--- config.mk ---
export PLATFORM = asap7
export DESIGN_NAME = ram_1wnr_sync_no_collision
export DESIGN_NICKNAME = d
export VERILOG_FILES = /design/src/rtl/ram_1wnr_sync_no_collision.sv
export SDC_FILE = /design/constraint.sdc
export NUM_CORES = 1
export LEC_CHECK = 0
export ABC_AREA = 1
export BUFFER_PORTS_ARGS = -buffer_cell BUFx3_ASAP7_75t_R
export CAP_MARGIN = 10
export CORE_MARGIN = 1
export CORE_UTILIZATION = 62
export CORNER = TC
export CTS_CLUSTER_SIZE = 10
export DETAILED_ROUTE_END_ITERATION = 8
export PLACE_DENSITY = 0.88
export SLEW_MARGIN = 40
export SYNTH_ARGS = -nofsm -noshare
export SYNTH_HDL_FRONTEND = slang
export SYNTH_SLANG_ARGS = --single-unit
--- constraint.sdc ---
# times in ps, capacitances in fF
create_clock -name clk -period 585 [get_ports clk]
set_input_delay 175.5 -clock clk [delete_from_list [all_inputs] [get_ports clk]]
set_output_delay 175.5 -clock clk [all_outputs]
set_load 3 [all_outputs]
--- src/rtl/ram_1wnr_sync_no_collision.sv ---
// Single-write, multi-read synchronous RAM with one-cycle registered read responses.
// A read that hits the address being written either stalls or forwards the write data.
module ram_1wnr_sync_no_collision #(
    parameter int DATA_W = 32,
    parameter int DEPTH  = 8,
    parameter int ADDR_W = $clog2(DEPTH),
    parameter int NUM_RD = 2,
    parameter int BYPASS = 0
) (
    input  logic                     clk,
    input  logic                     rst,
    input  logic                     wr_en_a,
    input  logic [ADDR_W-1:0]        wr_addr_a,
    input  logic [DATA_W-1:0]        wr_data_a,
    output logic                     wr_rdy_a,
    input  logic [NUM_RD-1:0]        rd_req_en,
    input  logic [NUM_RD*ADDR_W-1:0] rd_req_addr,
    output logic [NUM_RD-1:0]        rd_req_rdy,
    output logic [NUM_RD-1:0]        rd_resp_val,
    output logic [NUM_RD*DATA_W-1:0] rd_resp_data,
    input  logic [NUM_RD-1:0]        rd_resp_rdy
);

    logic [DATA_W-1:0]        mem_r [DEPTH];
    logic [NUM_RD-1:0]        resp_val_r;
    logic [NUM_RD*DATA_W-1:0] resp_data_r;

    logic [ADDR_W-1:0]        rd_addr_s [NUM_RD];
    logic [NUM_RD-1:0]        addr_hit_s;
    logic [NUM_RD-1:0]        req_rdy_s;
    logic [NUM_RD-1:0]        accept_s;

    // Ready is built from the write address match rather than the full collision term,
    // so a port's ready never depends on its own request enable.
    always_comb begin
        for (int i = 0; i < NUM_RD; i++) begin
            rd_addr_s[i]  = rd_req_addr[i*ADDR_W +: ADDR_W];
            addr_hit_s[i] = wr_en_a && (rd_addr_s[i] == wr_addr_a);
            req_rdy_s[i]  = !rst && (!resp_val_r[i] || rd_resp_rdy[i])
                            && ((BYPASS != 0) || !addr_hit_s[i]);
            accept_s[i]   = rd_req_en[i] && req_rdy_s[i];
        end
    end

    // Memory array: no reset, contents survive rst; writes are ignored while rst is high.
    always_ff @(posedge clk) begin
        if (wr_en_a && !rst) begin
            mem_r[wr_addr_a] <= wr_data_a;
        end
    end

    // Per-port response registers: load on accept, clear on drain, hold under backpressure.
    always_ff @(posedge clk or posedge rst) begin
        if (rst) begin
            resp_val_r  <= {NUM_RD{1'b0}};
            resp_data_r <= {(NUM_RD*DATA_W){1'b0}};
        end else begin
            for (int i = 0; i < NUM_RD; i++) begin
                if (accept_s[i]) begin
                    resp_val_r[i] <= 1'b1;
                    if ((BYPASS != 0) && addr_hit_s[i]) begin
                        resp_data_r[i*DATA_W +: DATA_W] <= wr_data_a;
                    end else begin
                        resp_data_r[i*DATA_W +: DATA_W] <= mem_r[rd_addr_s[i]];
                    end
                end else if (rd_resp_rdy[i]) begin
                    resp_val_r[i] <= 1'b0;
                end else begin
                    resp_val_r[i] <= resp_val_r[i];
                end
            end
        end
    end

    assign wr_rdy_a     = !rst;
    assign rd_req_rdy   = req_rdy_s;
    assign rd_resp_val  = resp_val_r;
    assign rd_resp_data = resp_data_r;

endmodule

Yosys cells after proc, flatten, opt, wreduce, memory -nomap -nowiden. Memories as Yosys holds them, arrays and structs flattened. A register that Yosys moved wholly into a read port is not among the register bits. Cells that the tools add are included.

Register bits after elaboration: 2. Memory bits (writable): 256. Input port bits: 48. Memories kept: 1.

Memories: mem_r (depth 8, width 32, read ports 2, clocked after Yosys merged registers in 2, write ports 1, line 24) `logic [DATA_W-1:0] mem_r [DEPTH];`.

Equal/unequal tests: 2. Mux-type cells: 6. Reductions and logical operators: 18.

Operators with widths (count): $logic_and A1 B1 Y1 (9); $eq A3 B3 Y1 (2); $mux W1 (6); $logic_not A1 Y1 (5); $reduce_bool A2 Y1 (2); $logic_or A1 B1 Y1 (2).

Logic depth before layout (Yosys ltp). Gate-level depths: netlist of the first run.

Word-level depth: 6. Gate-level depth with buffers: 9.

Worst setup path before layout of the first run. No wires, ideal clock.

Kind: input -> output. Start point: input rst. End point: output rd_req_rdy[0]. Data arrival time: 376.5 ps. Data required time: 409.5 ps. Path slack: 33.0 ps. Stages on the path: 4. Path through: INVx2 > OA21x2 > INVx1 > AOI21x1.

Cells in the longest elaborated chain, start to end: 3.

RTL lines: start, declared (line 11) `input logic rst,`; $logic_not A1 Y1 (line 39) `req_rdy_s[i] = !rst && (!resp_val_r[i] || rd_resp_rdy[i])`; $logic_and A1 B1 Y1 (line 39); $logic_and A1 B1 Y1 (line 40) `&& ((BYPASS != 0) || !addr_hit_s[i]);`; end, declared (line 18) `output logic [NUM_RD-1:0] rd_req_rdy,`.

No other way between the ends.

Worst setup path after layout of the first run.
Start point: input rd_req_addr[1]. End point: output rd_req_rdy[0].

Cells in the longest elaborated chain, start to end: 4.

RTL lines: start, declared (line 17) `input logic [NUM_RD*ADDR_W-1:0] rd_req_addr,`; $eq A3 B3 Y1 (line 38) `addr_hit_s[i] = wr_en_a && (rd_addr_s[i] == wr_addr_a);`; $logic_and A1 B1 Y1 (line 38); $logic_not A1 Y1 (line 40); $logic_and A1 B1 Y1 (line 40).

No other way between the ends.

==> impl_results.md, run 1 <==
* PortBufs at 116
* First-pass GRT wire length at 9490 um
* Die Width at 23.2 um
* Primary FF master, synth: DFFHQNx1
* Detail Route Antenna Nets at 0
* Synth top area cells: DFFHQNx1 27%, OAI21x1 22%, NAND2x1 14%, AOI21x1 11%, DFFASRHQNx1 9.0%
* Hold_buf cts at 0
* P_leak at 224 nW
* Final hold vios at 0
* Final period utilization at 86.7%
* Max cap viols at 0
* Remaining global-route overflow at 0
* Seq/Total Area, Yosys at 35.7%
* DR WL/cell at 2.49 um
* Final Wtd Congestion at 0.580
* Hold Path Class: register to register
* Compound-Gate Fraction of Synth Area at 36.6%
* Area of the die at 539 um^2
* Flops & latches, synth at 322
* Most common cell in the synthesized netlist: OAI21x1
* Adder-Cell Fraction of Synth Area at 0%
* DPL Wire Length at 4010 um
* CP Launch Type: input pin
* Sequential Area at 99.7 um^2
* Crit. End Element: output port
* Relative slew slack at 42.3%
* Synth-to-layout area growth at 6.70%
* Asr flop ratio synth at 20.5%
* Diode count at 0
* Count of clock tree sinks at 322
* Min cycle time layout at 507 ps
* Status: finished, final reports clean
* CTS root buf: BUFx4
* Final Slew Violations at 0
* TritonRoute pass-1 iters at 4
* Delay-heaviest family, CP: buffers and inverters
* Final instance area at 298 um^2
* Fill count at 2216
* Post-CTS setup buffer count at 0
* Synth area leader: DFFHQNx1
* Gr usage total at 13.8%
* Xor and xnor area share after synthesis at 0.480%
* Power Density at 7230 mW/mm^2
* # setup viols final at 0
* Syn Area/Cell at 0.128 um^2
* Ports at 117
* CP max FO at 30
* Synthesized cell area at 279 um^2
* Die Y-Extent at 23.2 um
* Initial DRC count at 373
* Main combinational cell family by area after synthesis: compound AO/OA/AOI/OAI gates
* Final non-filler cell total at 2438
* Initial Util at 62.6%
* Arrival time at the worst endpoint at 332 ps
* Worst vdd ir at 3.22 mV
* Largest net degree at the start of global routing at 152
* Post-synth top cells: 518 x OAI21x1, 452 x NAND2x1, 260 x AOI21x1, 256 x DFFHQNx1, 130 x BUFx2
* CTS tree: built
* Share of cells above drive strength 1 at 12.8%
* Slowest cell on crit path: BUFx5
* Row Count at 78
* WP buf/inv at 2
* Critical path cell sequence: BUFx5 -> XOR2x1 -> NOR2x1 -> AOI21x1 -> BUFx3
* RSZ-0062 raised after global routing: no
* Vias/cell at 7.97
* Worst-case clock buffer depth at 3
* Cell variety after synth at 23
* Post-DP Area at 287 um^2
* Crit path largest cell delay at 38 ps
* Vias at 19400
* Setup TNS at 0 ps
* Simple-Gate Fraction of Synth Area at 18.8%
* Synth warnings at 1
* CTS buffer count at 39
* H-tree levels at 2
* Clk slew on worst S/H paths at 16 ps
* Post-Syn Instances at 2178
* Clock Latency Late Sink at 101 ps
* Cts repair resizes at 0
* Slew @ Worst Pin at 185 ps
* Final clock skew at 7.35 ps
* DRC viols at 0
* Yosys top cell area share at 26.7%
* Placeable Area at 446 um^2
* Placed cell count at 2361
* Multi-input logic area at 156 um^2
* Drt total wl at 6070 um
* # nets final at 2300
* Post-layout util at 66.8%
* Setup CP Type: input pin to output port
* FMAX at 1970 MHz
* Vias in the first global route at 18100
* Crit path required time at 410 ps
state kept, by name (all words and copies together) (netlist names):
name          cells
rd_resp_data     64
rd_resp_val       2
mem_r           256
metal layers:
metal	up-vias	track usage, %	wire length, um
M5	2	3.09	192
M2	10700	29.8	1870
M4	166	2.76	776
M6	0	0	1
M1	7214	-	-
M7	-	0	0
M3	1314	30.8	3230
path summary, 6_finish.rpt:
kind / depth (start not counted) / from / endpoint / slack, ps
min in group asynchronous: 3 / rst / rd_resp_data[42]$_DFFE_PP0P_ / 117
max in group asynchronous: 3 / rst / rd_resp_data[23]$_DFFE_PP0P_ / 422
worst min register to register: 1 / mem_r[1][6]$_DFFE_PP_ / mem_r[1][6]$_DFFE_PP_ / 52
worst max-delay path: 5 / rd_req_addr[1] / rd_req_rdy[0] / 78
worst max register to register: 6 / rd_resp_val[0]$_DFFE_PP0P_ / rd_resp_data[3]$_DFFE_PP0P_ / 281
worst min-delay path: 1 / mem_r[1][6]$_DFFE_PP_ / mem_r[1][6]$_DFFE_PP_ / 52
final cells by class:
cell class | instances | share of cell area (%)
tie | 66 | 0.969
multi-input combinational | 1514 | 52.3
timing repair buffer | 176 | 6.65
inverter | 133 | 2.02
clock buffer | 71 | 3.05
tap | 156 | 1.53
sequential | 322 | 33.5
placed cells by master, fill, tap and decap left out:
cell type | synthesis | layout
BUFx4f | 4 | 2
AND2x2 | 28 | 28
BUFx6f | 2 | 12
BUFx4 | 2 | 5
AOI21x1 | 260 | 260
BUFx2 | 130 | 28
BUFx12f | 6 | 1
BUFx5 | 4 | 2
BUFx16f | 0 | 5
NAND2x1 | 452 | 452
OAI21x1 | 518 | 518
AO21x1 | 128 | 128
XOR2x1 | 4 | 4
INVx1 | 129 | 123
TIEHIx1 | 1 | 66
NAND2x2 | 2 | 2
BUFx3 | 60 | 145
BUFx12 | 0 | 4
INVx2 | 4 | 6
DFFASRHQNx1 | 66 | 66
DFFHQNx1 | 256 | 256
AND3x1 | 10 | 10
BUFx24 | 0 | 4
INVx3 | 0 | 4
BUFx8 | 0 | 36
BUFx10 | 0 | 3
OA21x2 | 2 | 2
XNOR2x2 | 4 | 4
NOR2x1 | 106 | 106
logic make-up after synthesis:
logic type	Yosys count
compound gates	908
simple gates	598
buf+inv	341
flops	322
xor+xnor	8
other cells	1
metrics by stage:
| step | worst slack (ps) | total power, mW | hold slack, ps |
|---|---|---|---|
| floorplan | 33.0 | 1.54 | 50.3 |
| finish | 77.8 | 2.15 | 51.8 |
| global placement | 84.8 | 1.64 | 51.4 |
| CTS | 81.0 | 2.15 | 52.0 |
| detailed placement | 80.9 | 1.66 | 51.8 |
| global route | 72.6 | 2.22 | 53.0 |
power by group:
part	leakage, nW	internal (mW)	total (mW)	switching [mW]
logic	143	0.245	0.600	0.355
clock network	11.4	0.275	0.507	0.232
registers	70.4	0.890	1.05	0.157
total	224	1.41	2.15	0.744
Power figures use the tool's default switching activity.
==> inputs of run 2 (changes only) <==
--- a/config.mk
+++ b/config.mk
@@ -13,7 +13,7 @@
 export CORNER = TC
 export CTS_CLUSTER_SIZE = 10
 export DETAILED_ROUTE_END_ITERATION = 8
-export PLACE_DENSITY = 0.88
+export PLACE_DENSITY_LB_ADDON = 0.05
 export SLEW_MARGIN = 40
 export SYNTH_ARGS = -nofsm -noshare
 export SYNTH_HDL_FRONTEND = slang
==> impl_results.md, run 2 (synthesized netlist as in run 1, its figures left out) <==
* PortBufs at 116
* Min cycle time layout at 504 ps
* Reg2Reg Depth at 6
* Crit path required time at 410 ps
* Slowest cell on crit path: XOR2x1
* Placed cell count at 2353
* Slew @ Worst Pin at 204 ps
* CTS buffer count at 41
* Sequential share of power at 47.8%
* Final Wtd Congestion at 0.546
* Final clock skew at 7.00 ps
* Status: finished, final reports clean
* Max reg flops at 256
* Gr usage total at 14.0%
* FMAX at 1980 MHz
* Hold Crit Depth at 1
* Final period utilization at 86.2%
* Reg-to-reg slack, setup at 266 ps
* Clock share of power at 24.8%
* Hold Path Class: register to register
* Final non-filler cell total at 2439
* Critical path cell sequence: BUFx5 -> XOR2x1 -> NOR2x1 -> AOI21x1 -> BUFx3
* CP Launch Type: input pin
* Clock Latency Late Sink at 101 ps
* Max cap viols at 0
* Vias at 19500
* Share of cells above drive strength 1 at 12.9%
* Setup CP Type: input pin to output port
* Setup TNS at 0 ps
* P_leak at 227 nW
* Relative slew slack at 36.2%
* RSZ-0062 raised after global routing: no
* DR WL/cell at 2.52 um
* Largest net degree at the start of global routing at 160
* Placeable Area at 446 um^2
* Cts repair resizes at 0
* P_sw at 0.749 mW
* Combinational power share at 27.4%
* Crit. End Element: output port
* M2 wire length at 2320 um
* Drt total wl at 6160 um
* WP buf/inv at 2
* Switching Fraction at 34.3%
* First-pass GRT wire length at 9520 um
* Clk slew on worst S/H paths at 15 ps
* Commonest non-fill, non-tap cell in the layout: OAI21x1
* Final hold vios at 0
* Initial DRC count at 222
* Arrival time at the worst endpoint at 329 ps
* TritonRoute pass-1 iters at 4
* DRC viols at 0
* Die Width at 23.2 um
* Hold_buf cts at 0
* Initial Util at 62.6%
* Power Density at 7300 mW/mm^2
* Crit path largest cell delay at 36 ps
* CTS root buf: BUFx4
* Final Slew Violations at 0
* H-tree levels at 2
* Biggest register: mem_r
* Ports at 117
* Count of clock tree sinks at 322
* DPL Wire Length at 3800 um
* Instance count on the critical path at 5
* Internal power at 1.44 mW
* Most frequent cells in the layout: 518 x OAI21x1, 452 x NAND2x1, 260 x AOI21x1
* Vias in the first global route at 17500
* Vias/cell at 8.00
* # setup viols final at 0
* Detail Route Antenna Nets at 0
* Post-CTS setup buffer count at 0
* Worst-case clock buffer depth at 3
* Die Y-Extent at 23.2 um
* Area of the die at 539 um^2
* Worst vdd ir at 3.52 mV
* CP max FO at 23
* Remaining global-route overflow at 0
* Delay-heaviest family, CP: buffers and inverters
* Synth-to-layout area growth at 7.20%
* CTS tree: built
* Routed wl M3 at 2970 um
* Row Count at 78
* WL M4 at 744 um
* Diode count at 0
* # nets final at 2298
-- run 2: power by group through the flow --
| stage | registers, mW | clock network (mW) | logic (mW) |
|---|---|---|---|
| finish | 1.05 | 0.543 | 0.598 |
| global route | 1.06 | 0.568 | 0.630 |
| CTS | 1.05 | 0.545 | 0.596 |
| detailed placement | 1.06 | 0 | 0.595 |
| global placement | 1.06 | 0 | 0.586 |
| floorplan | 1.05 | 0 | 0.494 |
-- run 2: routing by layer --
| metal | part of all wire (%) | vias up | track usage [%] |
|---|---|---|---|
| M1 | - | 7213 | - |
| M2 | 38 | 10900 | 34.7 |
| M3 | 48 | 1238 | 28.3 |
| M4 | 12 | 120 | 2.89 |
| M5 | 2.0 | 0 | 2.35 |
| M6 | 0 | 0 | 0 |
| M7 | 0 | - | 0 |
-- run 2: area by class of cell --
type                            instances  area, um^2
Tap cell                              156        4.55
Clock buffer                           74        9.87
Inverter                              133        5.99
Tie cell                               66        2.89
Timing Repair Buffer                  172        20.3
Fill cell                            2372         146
Clock inverter                          2       0.146
Multi-Input combinational cell       1514         156
Sequential cell                       322        99.7
-- run 2: worst paths after layout --
kind                                                 start                      endpoint
min in group asynchronous                              rst  rd_resp_data[26]$_DFFE_PP0P_
worst max-delay path                        rd_req_addr[4]                 rd_req_rdy[1]
worst max register to register  rd_resp_val[0]$_DFFE_PP0P_   rd_resp_data[6]$_DFFE_PP0P_
max in group asynchronous                              rst  rd_resp_data[25]$_DFFE_PP0P_
worst min register to register      mem_r[1][24]$_DFFE_PP_        mem_r[1][24]$_DFFE_PP_
worst min-delay path                mem_r[1][24]$_DFFE_PP_        mem_r[1][24]$_DFFE_PP_
-- run 2: metrics by stage --
step | total power [mW] | utilization, % | setup slack [ps] | cell area (um^2) | hold WS (ps)
4_1_cts | 2.19 | 66.3 | 89.6 | 296 | 52.1
3_3_place_gp | 1.65 | 63.9 | 89.9 | 285 | 51.7
3_5_place_dp | 1.66 | 64.1 | 90.0 | 286 | 51.9
6_report | 2.19 | 67.1 | 80.9 | 299 | 51.6
2_1_floorplan | 1.54 | - | 33.0 | 282 | 50.3
5_1_grt | 2.25 | 67.1 | 74.8 | 299 | 52.6
==> inputs of run 3 (changes only) <==
--- a/config.mk
+++ b/config.mk
@@ -9,7 +9,7 @@
 export BUFFER_PORTS_ARGS = -buffer_cell BUFx3_ASAP7_75t_R
 export CAP_MARGIN = 10
 export CORE_MARGIN = 1
-export CORE_UTILIZATION = 62
+export CORE_UTILIZATION = 65
 export CORNER = TC
 export CTS_CLUSTER_SIZE = 10
 export DETAILED_ROUTE_END_ITERATION = 8
==> constraint.sdc (replaced) <==
# times in ps, capacitances in fF
create_clock -name clk -period 640 [get_ports clk]
set_input_delay 32 -clock clk [delete_from_list [all_inputs] [get_ports clk]]
set_output_delay 32 -clock clk [all_outputs]
set_load 3 [all_outputs]
==> impl_results.md, run 3 (synthesized netlist as in run 1, its figures left out) <==
* Status: finished, final reports clean
* Worst vdd ir at 2.38 mV
* Biggest register: mem_r
* Setup crit start: rd_req_addr[4]
* Share of cells above drive strength 1 at 16.3%
* R2R Path End: rd_resp_val[1]$_DFFE_PP0P_
* Min cycle time layout at 315 ps
* Worst-case clock buffer depth at 3
* Diode count at 0
* WL M4 at 762 um
* CP most frequent cell: OAI21x1
* Gr busiest metal: M2
* CTS buffer count at 41
* DR WL/cell at 2.40 um
* Initial Util at 65.8%
* CTS tree: built
* Final setup margin at 325 ps
* Reg2reg start: rd_resp_val[1]$_DFFE_PP0P_
* H-tree levels at 2
* Power Density at 6520 mW/mm^2
* Largest net degree at the start of global routing at 153
* Most frequent cells in the layout: 518 x OAI21x1, 452 x NAND2x1, 260 x AOI21x1
* Place WS at 248 ps
* Post-DP Area at 283 um^2
* Delay-heaviest family, CP: buffers and inverters
* M3 usage at 29.3%
* Slowest cell on crit path: INVx3
* Reg2Reg Depth at 7
* Hold Crit Endpoint: rd_resp_data[2]$_DFFE_PP0P_
* Max reg flops at 256
* PortBufs at 116
* Initial DRC count at 306
* CP Launch Type: input pin
* Vias in the first global route at 17900
* TritonRoute pass-1 iters at 3
* Hold_buf cts at 83
* Remaining global-route overflow at 0
* Final clock skew at 8.29 ps
* Sequential Area at 99.7 um^2
* Crit path largest cell delay at 79 ps
* Vias/cell at 7.76
* Final Slew Violations at 0
* Crit. End Element: register
* Area of the die at 516 um^2
* Final period utilization at 49.2%
* Fill count at 2272
* Max cap viols at 0
* M2 Use GR at 34.8%
* Die Width at 22.7 um
* Reg-to-reg slack, setup at 336 ps
* Hold Crit Depth at 5
* Power consumption at 1.98 mW
* Detail Route Antenna Nets at 0
* Synth-to-layout area growth at 9.09%
* Cts repair resizes at 0
* # setup viols final at 0
* RSZ-0062 raised after global routing: no
* Setup CP Type: input pin to register
* Hold Path Class: input pin to register
* Arrival time at the worst endpoint at 391 ps
* Final hold vios at 0
* Clock Latency Late Sink at 102 ps
* Final non-filler cell total at 2527
* Vias at 19600
* Clk slew on worst S/H paths at 16 ps
* Slew @ Worst Pin at 196 ps
* Row Count at 76
* Die Y-Extent at 22.7 um
* Placed cell count at 2335
* Drt total wl at 6080 um
* FMAX at 3180 MHz
* M2 wire length at 2200 um
* Placeable Area at 424 um^2
* CP max FO at 56
* DPL Wire Length at 3680 um
* WP buf/inv at 3
* Ports at 117
* Critical path cell sequence: BUFx5 -> INVx3 -> BUFx6f -> AND2x2 -> OAI21x1 -> NAND2x1 -> OAI21x1
* Multi-input logic area at 156 um^2
* Final Wtd Congestion at 0.546
* DRC viols at 0
* Crit path required time at 716 ps
* Routed wl M3 at 2970 um
* GR Util M4 at 4.05%
* Final instance area at 305 um^2
* P_leak at 232 nW
* Setup TNS at 0 ps
* Commonest non-fill, non-tap cell in the layout: OAI21x1
* Gr usage total at 14.4%
* Post-layout util at 71.8%
* # nets final at 2394
* First-pass GRT wire length at 9420 um
* Hold Worst Slack at 6.32 ps
* Min-delay src: rd_req_addr[1]
* Post-CTS setup buffer count at 0
* Relative slew slack at 38.9%
* Count of clock tree sinks at 322
* CTS root buf: BUFx4
run 3: changes by cell type in the layout (fill, tap and decap cells not counted), moves of 3 or more:
cell,previous run,this run
BUFx4f,8,5
BUFx4,6,10
BUFx10,7,2
BUFx12,0,3
BUFx12f,1,5
BUFx2,22,130
BUFx3,135,127
BUFx24,5,2
BUFx8,39,36
run 3: worst max-delay path by stage:
stage	slack [ps]	cells after the start	end
detailed placement	248	7	mem_r[2][17]$_DFFE_PP_
floorplan	303	7	mem_r[2][10]$_DFFE_PP_
finish	325	7	rd_resp_data[39]$_DFFE_PP0P_
global placement	252	8	rd_resp_data[36]$_DFFE_PP0P_
CTS	331	4	rd_req_rdy[0]
global route	320	4	rd_req_rdy[0]
run 3: power breakdown:
| group | total [mW] | switching (mW) | internal (mW) |
|---|---|---|---|
| clock | 0.473 | 0.216 | 0.258 |
| combinational | 0.556 | 0.325 | 0.230 |
| sequential | 0.956 | 0.142 | 0.813 |
run 3: final cells by class:
class	count	share of cell area, %
clock inverter	1	0.105
sequential	322	32.7
tie	66	0.948
timing repair buffer	268	8.58
multi-input combinational	1514	51.2
clock buffer	71	3.03
tap	152	1.46
inverter	133	1.97
run 3: worst min-delay path: stages:
cell and delay (ps):
BUFx5 31, NOR2x1 19, OAI21x1 10, NAND2x1 15, OAI21x1 10
run 3: metal layers:
layer  vias to the layer above  share of wire [%]
M2                       10900                 36
M1                        7399                  -
M7                           -                  0
M4                         128                 13
M5                           0                2.2
M6                           0                  0
M3                        1198                 49
